## src/rtl/eop_detector_if.sv

```systemverilog
// eop_detector_if: USB line pair and EOP detector status bundle.
// Optional eop_raw signal exists only when EOP_RAW_OUT_EN is defined.
interface eop_detector_if #(
    parameter int CNT_W = 4
);
    logic             d_plus;
    logic             d_minus;
    logic             eop;
    logic             eop_done;
    logic             eop_err;
    logic             se1_err;
    logic [CNT_W-1:0] se0_count;
`ifdef EOP_RAW_OUT_EN
    logic             eop_raw;
`endif

    modport master (
`ifdef EOP_RAW_OUT_EN
        input  eop_raw,
`endif
        output d_plus,
        output d_minus,
        input  eop,
        input  eop_done,
        input  eop_err,
        input  se1_err,
        input  se0_count
    );

    modport slave (
`ifdef EOP_RAW_OUT_EN
        output eop_raw,
`endif
        input  d_plus,
        input  d_minus,
        output eop,
        output eop_done,
        output eop_err,
        output se1_err,
        output se0_count
    );
endinterface

```

## src/rtl/eop_detector.sv

```systemverilog
// eop_detector: USB EOP detector (SE0 run then J) with SE0/K and SE1 errors.
// Define EOP_RAW_OUT_EN to add the unsynchronized combinational eop_raw output.
module eop_detector #(
    parameter int SYNC_STAGES    = 2,
    parameter int MIN_SE0_CYCLES = 2,
    parameter int CNT_W          = 4
) (
    input logic           clk,
    input logic           rst,
    eop_detector_if.slave bus
);
    typedef enum logic {IDLE, IN_SE0} state_t;

    localparam logic [CNT_W-1:0] MIN_C   = CNT_W'(MIN_SE0_CYCLES);
    localparam logic [CNT_W-1:0] CNT_MAX = '1;
    localparam logic [CNT_W-1:0] CNT_ONE = CNT_W'(1);

    logic [SYNC_STAGES-1:0] dp_sync;
    logic [SYNC_STAGES-1:0] dm_sync;
    logic                   dp_s;
    logic                   dm_s;
    logic                   se0;
    logic                   j;
    logic                   k;

    state_t           state;
    state_t           state_n;
    logic [CNT_W-1:0] cnt;
    logic [CNT_W-1:0] cnt_n;
    logic             eop_q;
    logic             done_q;
    logic             done_n;
    logic             err_q;
    logic             err_n;
    logic             se1_q;
    logic             se1_n;

    // Input synchronizers; reset to idle J so no false SE0 after reset.
    always_ff @(posedge clk or posedge rst) begin
        if (rst) begin
            dp_sync <= '1;
            dm_sync <= '0;
        end else begin
            dp_sync <= {dp_sync[SYNC_STAGES-2:0], bus.d_plus};
            dm_sync <= {dm_sync[SYNC_STAGES-2:0], bus.d_minus};
        end
    end

    assign dp_s = dp_sync[SYNC_STAGES-1];
    assign dm_s = dm_sync[SYNC_STAGES-1];
    assign se0  = ~dp_s & ~dm_s;
    assign j    =  dp_s & ~dm_s;
    assign k    = ~dp_s &  dm_s;

    // Next-state, SE0 run counter and pulse decisions.
    always_comb begin
        state_n = state;
        cnt_n   = cnt;
        done_n  = 1'b0;
        err_n   = 1'b0;
        se1_n   = 1'b0;
        unique case (state)
            IDLE: begin
                if (se0) begin
                    state_n = IN_SE0;
                    cnt_n   = CNT_ONE;
                end else begin
                    cnt_n = '0;
                    se1_n = dp_s & dm_s;
                end
            end
            IN_SE0: begin
                state_n = IDLE;
                cnt_n   = '0;
                unique case (1'b1)
                    se0: begin
                        state_n = IN_SE0;
                        cnt_n   = (cnt == CNT_MAX) ? cnt : cnt + CNT_ONE;
                    end
                    j: begin
                        done_n = (cnt >= MIN_C);
                        err_n  = (cnt <  MIN_C);
                    end
                    k: begin
                        err_n = 1'b1;
                    end
                    default: begin
                        se1_n = 1'b1;
                        err_n = 1'b1;
                    end
                endcase
            end
            default: begin
                state_n = IDLE;
                cnt_n   = '0;
            end
        endcase
    end

    // State, counter and registered outputs.
    always_ff @(posedge clk or posedge rst) begin
        if (rst) begin
            state  <= IDLE;
            cnt    <= '0;
            eop_q  <= 1'b0;
            done_q <= 1'b0;
            err_q  <= 1'b0;
            se1_q  <= 1'b0;
        end else begin
            state  <= state_n;
            cnt    <= cnt_n;
            eop_q  <= se0;
            done_q <= done_n;
            err_q  <= err_n;
            se1_q  <= se1_n;
        end
    end

    assign bus.eop       = eop_q;
    assign bus.eop_done  = done_q;
    assign bus.eop_err   = err_q;
    assign bus.se1_err   = se1_q;
    assign bus.se0_count = cnt;

`ifdef EOP_RAW_OUT_EN
    assign bus.eop_raw = ~bus.d_plus & ~bus.d_minus;
`endif
endmodule

```

## src/flat_wrapper.sv

```systemverilog
// flat-port wrapper written by rule: the top's interface ports become plain ports
module eop_detector_flat 
#(
    parameter int SYNC_STAGES    = 2,
    parameter int MIN_SE0_CYCLES = 2,
    parameter int CNT_W          = 4
)
  (clk, rst, bus_d_plus, bus_d_minus, bus_eop, bus_eop_done, bus_eop_err, bus_se1_err, bus_se0_count);
  eop_detector_if #(.CNT_W(CNT_W)) bus_i ();
  input logic clk;
  input logic rst;
  input wire logic [$bits(bus_i.d_plus)-1:0] bus_d_plus;
  input wire logic [$bits(bus_i.d_minus)-1:0] bus_d_minus;
  output wire logic [$bits(bus_i.eop)-1:0] bus_eop;
  output wire logic [$bits(bus_i.eop_done)-1:0] bus_eop_done;
  output wire logic [$bits(bus_i.eop_err)-1:0] bus_eop_err;
  output wire logic [$bits(bus_i.se1_err)-1:0] bus_se1_err;
  output wire logic [$bits(bus_i.se0_count)-1:0] bus_se0_count;
  assign bus_i.d_plus = bus_d_plus;
  assign bus_i.d_minus = bus_d_minus;
  assign bus_eop = bus_i.eop;
  assign bus_eop_done = bus_i.eop_done;
  assign bus_eop_err = bus_i.eop_err;
  assign bus_se1_err = bus_i.se1_err;
  assign bus_se0_count = bus_i.se0_count;
  eop_detector #(.SYNC_STAGES(SYNC_STAGES), .MIN_SE0_CYCLES(MIN_SE0_CYCLES), .CNT_W(CNT_W)) u_core (.clk(clk), .rst(rst), .bus(bus_i));
endmodule
```

## config.mk

```make
export PLATFORM = ihp-sg13g2
export DESIGN_NAME = eop_detector_flat
export DESIGN_NICKNAME = d
export VERILOG_FILES = /design/src/rtl/eop_detector_if.sv /design/src/rtl/eop_detector.sv /design/src/flat_wrapper.sv
export SDC_FILE = /design/constraint.sdc
export NUM_CORES = 1
export LEC_CHECK = 0
export BUFFER_PORTS_ARGS = -buffer_cell sg13g2_buf_2
export CORE_AREA = 24 24 87 90
export DETAILED_ROUTE_END_ITERATION = 12
export DIE_AREA = 0 0 111 114
export HOLD_SLACK_MARGIN = 0.03
export PLACE_DENSITY = 0.4
export RECOVER_POWER = 25
export SLEW_MARGIN = 20
export SYNTH_ARGS = -nofsm -noshare
export SYNTH_HDL_FRONTEND = slang
export SYNTH_SLANG_ARGS = --single-unit
```

## constraint.sdc

```tcl
create_clock -name clk -period 1.5 [get_ports clk]
set_input_delay 0.3 -clock clk [delete_from_list [all_inputs] [get_ports clk]]
set_output_delay 0.3 -clock clk [all_outputs]
set_load 0.005 [all_outputs]
```

* Word-level counts from Yosys, hierarchy flattened
Index checks and enable logic that the tools add are counted.
** Operators by class
- $add $sub $neg :: 1
- $lt $le $gt $ge :: 2
- Eq/ne operators :: 2
- Multiplexer cells :: 12
- Bitwise logic cells :: 7
- Reductions and logical operators :: 1
** Operators by type and width (count)
- 4-bit 2-to-1 mux :: 2
- 4-bit case mux with 2 select lines :: 1
- 1-bit 2-to-1 mux :: 7
- 4-bit by 1-bit adder with 4-bit output (second input constant) :: 1
- 1-bit bitwise AND :: 4
- 4-bit == test (second input constant) :: 1
- 4-bit by 2-bit >= comparator with 1-bit output (second input constant) :: 1
- 4-bit by 2-bit less-than comparator with 1-bit output (second input constant) :: 1
- 1-bit case mux with 2 select lines :: 2
- 3-bit != test (second input constant) :: 1
- 1-bit inverter :: 3
- 3-bit OR reduction :: 1
** Word-level totals
- Register bits :: 13
- Bits of input ports :: 4
- Output and inout bits :: 8
- Word-level logic and storage cells :: 33

* Logic depth before layout (Yosys ltp)
Gate-level depths: netlist of the first run.
- Depth in word-level cells :: 5
- Mapped depth :: 3
- Mapped depth without buffers :: 3

* Least setup slack after synthesis of the first run
OpenSTA, ideal clock, no wires.
- Path type :: reg-to-reg
- Start point :: reg u_core.dp_sync[1]
- End point :: reg u_core.cnt[1], in the netlist u_core.bus.se0_count[1]
- Library setup time :: 0.130 ns
- Arrival :: 0.460 ns
- Required time :: 1.370 ns
- Path slack :: 0.910 ns
- Cell stages (with the launch flop) :: 4
- Path buffers :: 0
- Period minus slack after synthesis :: 0.590 ns
- Cell sequence :: dfrbpq_1 > nor2b_2 > nand2_2 > nor3_1
** Between the ends
- Word-level cells in the longest chain between the ends :: 4
- Elaborated cells on any way between the ends :: 5
- Those cells by class :: 1 x eq/ne; 2 x mux; 2 x bitwise
** Ends and longest elaborated chain
- start, declared :: line eop_detector.sv:18 : logic [SYNC_STAGES-1:0] dp_sync;
- start signal, assigned :: line eop_detector.sv:44 : dp_sync <= {dp_sync[SYNC_STAGES-2:0], bus.d_plus};
- 1-bit inverter (*) :: line eop_detector.sv:51 : assign se0 = ~dp_s & ~dm_s;
- 1-bit bitwise AND (*) :: line eop_detector.sv:51
- via u_core.se0 :: line eop_detector.sv:22 : logic se0;
- 4-bit 2-to-1 mux :: line eop_detector.sv:75 : unique case (1'b1)
- 4-bit case mux with 2 select lines :: line eop_detector.sv:62 : unique case (state)
- end signal, assigned :: line eop_detector.sv:111 : cnt <= cnt_n;
- end, declared :: line eop_detector.sv:28 : logic [CNT_W-1:0] cnt;
The timed path passes the listed nets; every way through them passes the cells marked *.
A chain may end at the register's enable or synchronous reset.

* Worst setup path after layout of the first run
- Start point :: reg u_core.cnt[1], in the netlist u_core.bus.se0_count[1]
- End point :: out bus_se0_count[1]
** RTL lines
- end, declared :: line flat_wrapper.sv:18 : output wire logic [$bits(bus_i.se0_count)-1:0] bus_se0_count;
No word-level cell between the ends.

==> metrics.yaml, run 1 <==
cp_cell_sequence: "buf_2"
rows: 16
skew_ns: 0.00104
clk_latency_ns: 0.16
critPathRequiredTime_ns: 1.20
ys_seq_area_share_pct: 73.6
ys_ff_latch: 12
synth_simple_gate_area_share_pct: 17.5
crit_buf_inv: 1
hold_buffers: 0
wirelength_um: 1260
metal4_usage_pct: 0
numCtsBuffers: 3
cts_tree: "built"
drv_slew: 0
maxCapViolations: 0
overflow: 0
power.share.switching_pct: 12.6
cpPeakStageDelay_ns: 0.26
dpl_cell_area_um2: 905
grt_pass1_wl_um: 2020
synth_compound_area_share_pct: 4.77
synthCells: 37
h-tree-depth: 1
pwr-share-comb_pct: 3.2
grt_use_total_pct: 1.60
io_buffers: 11
drive_gt1_share_pct: 30.8
numClockSinks: 12
floorplan.initialDensity_pct: 21.0
status: "finished, final reports clean"
fin_crit_sh_pct: 55.7
crit_fanout: 7
slew_headroom_pct: 91.4
drt_iter0_markers: 17
core_um2: 3800
seqCellArea_um2: 588
vdd_drop_max_mv: 2.21
power.density_nw_per_um2: 597
clock.fmax_ghz: 1.20
rsz0062_at_grt: "false"
hold_violations: 0
cpLargestDelayFamily: "flip-flops"
grt_max_degree: 9
clockPowerShare_pct: 17.4
final_design_area_no_fill_um2: 933
tap_cells: 0
worstSetupEndpointType: "output port"
synth_top_area_share_pct: 73.6
worstSetupPathType: "reg2out"
synth_xor_area_share_pct: 0
synth_warnings: 1
post_cts_resized: 0
fill_cells: 277
synth_largest_area_cell: "dfrbpq_1"
synthesis.area_um2: 798
cp-start-kind: "flip-flop"
fin_nets: 58
num_antenna_cells: 0
synth_area_per_cell_um2: 21.6
p_sw_w: 0.0000704
internal_power_w: 0.000486
gp_congestion: 0.479
fp.dieW_um: 111
synth_nets: 41
io_pins: 12
grt_pass1_vias: 297
drcViolationCount: 0
post_drt_wl_per_cell_um: 24.3
power.share.sequential_pct: 79.4
dp_hpwl_um: 954
critPathSlowestCell: "dfrbpq_1"
tns_ns: 0
syn_to_final_growth_pct: 16.8
busiest_layer: "Metal2"
synthDistinctLibCells: 13
worstHoldPathType: "reg2reg"
post_drt_via_cell_ratio: 5.31
die_h_um: 114
leakage_nw: 180
synth_comb_area_leader: "simple AND/OR/NAND/NOR gates"
drv_fanout: 0
cts-root-buf: "buf_2"
setup_violations: 0
period_minus_slack_ns: 0.835
cts_buffer_depth: 2
die_area_um2: 12700
synthTopCellsByArea: "dfrbpq_1, nor3_1, inv_1"
clk_pin_slew_ns: 0.06
worstPathArrival_ns: 0.54
tightest_slew_ns: 0.216
ant_nets: 0
synthMuxAreaShare_pct: 0
vias: 276
use_metal2_pct: 3.70
grtUsagemetal3_pct: 2.81
grt_antenna_before_repair: 0
postCtsSetupRepairBufs: 0
first_pass_iters: 3
multi_input_area_um2: 178
cells by family after synthesis:
kind of cell | Yosys count
compound gates | 4
buf+inv | 6
flops | 12
simple gates | 15
cells in the mapped netlist:
cell,instances
nor2_1,1
and2_1,1
nand3_1,3
nor3_1,4
nor2b_2,1
nor4_1,1
inv_1,6
nor2b_1,2
a22oi_1,1
nand2_1,1
nand2_2,1
a21oi_1,3
dfrbpq_1,12
cell usage in the layout (no fill, tap or decap), types with 2 or more instances in the layout:
| master | n |
|---|---|
| dfrbpq_1 | 12 |
| a21oi_1 | 3 |
| nor3_1 | 4 |
| inv_1 | 6 |
| nand3_1 | 3 |
| buf_2 | 14 |
| nor2b_1 | 2 |
power groups by stage:
stage | clock network [W] | registers [W] | logic [W]
floorplan | 0 | 0.000449 | 0.00000867
global route | 0.000113 | 0.000442 | 0.0000210
detailed placement | 0 | 0.000449 | 0.0000186
global placement | 0 | 0.000450 | 0.0000186
finish | 0.0000970 | 0.000442 | 0.0000177
CTS | 0.000103 | 0.000442 | 0.0000186
routing by layer:
| layer | wire (um) | share of wire (%) |
|---|---|---|
| Metal3 | 547 | 43 |
| Metal4 | 0 | 0 |
| Metal2 | 715 | 57 |
| Metal5 | 0 | 0 |
path summary, 6_finish.rpt:
| path | start | to | slack [ns] | cells after the start |
|---|---|---|---|---|
| max | u_core.bus.se0_count[1] | bus_se0_count[1] | 0.66 | 1 |
| max reg2reg | u_core.dp_sync[1] | u_core.bus.se0_count[2] | 0.81 | 3 |
| max in group asynchronous | rst | u_core.bus.se0_count[2] | 0.80 | 3 |
| min in group asynchronous | rst | u_core.dm_sync[0] | 0.41 | 2 |
| min reg2reg | u_core.dp_sync[0] | u_core.dp_sync[1] | 0.20 | 0 |
| min | u_core.dp_sync[0] | u_core.dp_sync[1] | 0.20 | 0 |
registers in the layout, indices dropped and copies added (netlist names):
| name | count |
|---|---|
| u_core.bus.eop_done | 1 |
| u_core.bus.se1_err | 1 |
| u_core.dm_sync | 2 |
| u_core.bus.se0_count | 4 |
| u_core.dp_sync | 2 |
| u_core.bus.eop | 1 |
| u_core.bus.eop_err | 1 |
stage by stage:
step	hold slack (ns)	instances	worst slack [ns]	util [%]	total power (W)
3_3_place_gp	0.184	49	0.617	23.8	0.000468
5_1_grt	0.203	52	0.603	24.5	0.000576
2_1_floorplan	0.184	37	0.827	-	0.000457
3_5_place_dp	0.184	49	0.608	23.8	0.000468
6_report	0.201	52	0.665	24.5	0.000557
4_1_cts	0.202	52	0.639	24.5	0.000563
area by class of cell:
type | count | area share (%)
Sequential cell | 12 | 63.0
Multi-Input combinational cell | 19 | 19.1
Timing Repair Buffer | 12 | 11.5
Inverter | 6 | 3.50
Clock buffer | 3 | 2.92
Power figures use the tool's default switching activity.
==> run 2: changes to the inputs <==
==> constraint.sdc (replaced) <==
create_clock -name clk -period 0.8 [get_ports clk]
set_input_delay 0.16 -clock clk [delete_from_list [all_inputs] [get_ports clk]]
set_output_delay 0.16 -clock clk [all_outputs]
set_load 0.005 [all_outputs]
==> run 2 against run 1 <==
Sequential share of layout area is 1.1 points lower. Final cell count is the same. Sequential power rose by 88%. Critical endpoint unchanged. Combinational power up 110%. First-iteration DRC count decreased by 71%.
==> metrics.yaml, run 2 (synthesis results as in run 1) <==
io_pins: 12  # unchanged
critPathRequiredTime_ns: 0.64  # was 1.20 ns
cp_cell_sequence: "buf_2"  # unchanged
numCtsBuffers: 3  # unchanged
worstHoldPathType: "in2reg"  # was reg2reg
slew_headroom_pct: 94.3  # was 91.4%
tightest_slew_ns: 0.143  # was 0.216 ns
gp_congestion: 0.477  # was 0.479
layout_common_cells: "buf_2, dfrbpq_1, inv_1, nor3_1"  # unchanged
crit_fanout: 7  # unchanged
cpPeakStageDelay_ns: 0.27  # was 0.26 ns
postCtsSetupRepairBufs: 0  # unchanged
ant_nets: 0  # unchanged
clock.fmax_ghz: 1.42
worstPathArrival_ns: 0.54  # about the same
dp_hpwl_um: 902  # was 954 um
largest_reg_flops: 4  # unchanged
cts_tree: "built"  # unchanged
grt_use_total_pct: 1.45  # was 1.60%
clk_latency_ns: 0.16  # about the same
top_layer_used: "Metal3"  # unchanged
dr_wl_metal3_um: 536  # was 547 um
hold_buffers: 0  # unchanged
tns_ns: 0  # unchanged
multi_input_area_um2: 178  # unchanged
io_buffers: 11  # unchanged
holdWs_ns: 0.0815  # was 0.201 ns
crit_buf_inv: 1  # unchanged
leakage_nw: 181  # was 180 nW
cp-start-kind: "flip-flop"  # unchanged
wl_metal2_um: 676  # was 715 um
die_h_um: 114  # unchanged
clk_pin_slew_ns: 0.06  # about the same
core_um2: 3800  # unchanged
die_area_um2: 12700  # unchanged
floorplan.initialDensity_pct: 21.0  # unchanged
fin_crit_sh_pct: 87.7
rsz0062_at_grt: "false"  # unchanged
vdd_drop_max_mv: 2.80  # was 2.21 mV
overflow: 0  # unchanged
grt_antenna_before_repair: 0  # unchanged
cpLargestDelayFamily: "flip-flops"  # unchanged
power.density_nw_per_um2: 1110  # was 597 nW/um2
hold_violations: 0  # unchanged
numClockSinks: 12  # unchanged
critPathSlowestCell: "dfrbpq_1"  # unchanged
drive_gt1_share_pct: 32.7  # was 30.8%
post_drt_wl_per_cell_um: 23.3  # was 24.3 um
vias: 268  # was 276
cts-root-buf: "buf_2"  # unchanged
maxCapViolations: 0  # unchanged
syn_to_final_growth_pct: 18.9  # was 16.8%
first_pass_iters: 2  # was 3
grt_pass1_vias: 282  # was 297
tap_cells: 0  # unchanged
final_common_cell: "buf_2"  # unchanged
drv_fanout: 0  # unchanged
skew_ns: 0.00221  # was 0.00104 ns
post_drt_via_cell_ratio: 5.15  # was 5.31
h-tree-depth: 1  # unchanged
rows: 16  # unchanged
wirelength_um: 1210  # was 1260 um
final_util_pct: 25.0  # was 24.5%
fill_cells: 268  # was 277
fp.dieW_um: 111  # unchanged
status: "finished, final reports clean"  # unchanged
metal4_length_um: 0  # unchanged
post_cts_resized: 0  # unchanged
period_minus_slack_ns: 0.702
fin_nets: 58  # unchanged
setup_violations: 0  # unchanged
seqCellArea_um2: 588  # unchanged
num_antenna_cells: 0  # unchanged
grt_pass1_wl_um: 1810  # was 2020 um
drv_slew: 0  # unchanged
cts_buffer_depth: 2  # unchanged
worstSetupEndpointType: "output port"  # unchanged
worstSetupPathType: "reg2out"  # unchanged
drcViolationCount: 0  # unchanged
drt_iter0_markers: 5  # was 17
grt_max_degree: 9  # unchanged
[run 2: cell types whose count changed in the layout (fill, tap and decap cells not counted)]
cell / change
buf_1: -1
buf_8: +1
[run 2: routing by layer]
layer,track usage (%),vias to the layer above
Metal3,2.56,0
Metal2,3.36,107
Metal5,0,-
Metal1,-,161
Metal4,0,0
[run 2: path summary, 6_finish.rpt]
path,start,endpoint,slack [ns],cells after the start
setup / recovery,u_core.bus.se0_count[1],bus_se0_count[1],0.1,1
hold / removal,bus_d_minus,u_core.dm_sync[0],0.08,1
setup reg to reg,u_core.dp_sync[1],u_core.bus.se0_count[2],0.13,3
hold reg to reg,u_core.dm_sync[0],u_core.dm_sync[1],0.20,0
max in group asynchronous,rst,u_core.dp_sync[1],0.38,3
min in group asynchronous,rst,u_core.dm_sync[0],0.31,2
[run 2: per-stage QoR]
| step | std cells | setup WS (ns) | cell area (um2) | total power [W] |
|---|---|---|---|---|
| floorplan | 37 | 0.210 | 798 | 0.000857 |
| global placement | 49 | 0.109 | 922 | 0.000883 |
| detailed placement | 49 | 0.148 | 922 | 0.000881 |
| CTS | 52 | 0.0819 | 949 | 0.00106 |
| global route | 52 | 0.0317 | 949 | 0.00109 |
| finish | 52 | 0.0982 | 949 | 0.00105 |
[run 2: layout make-up]
cell class	count	area share, %
timing repair buffer	12	13.0
multi-input combinational	19	18.7
clock buffer	3	2.87
sequential	12	62.0
inverter	6	3.44
[run 2: report_power, final]
part / total, W / internal, W / switching, W
Clock: 0.000182 / 0.0000748 / 0.000107
Combinational: 0.0000371 / 0.0000211 / 0.0000160
Sequential: 0.000830 / 0.000820 / 0.00000946
Total: 0.00105 / 0.000916 / 0.000132
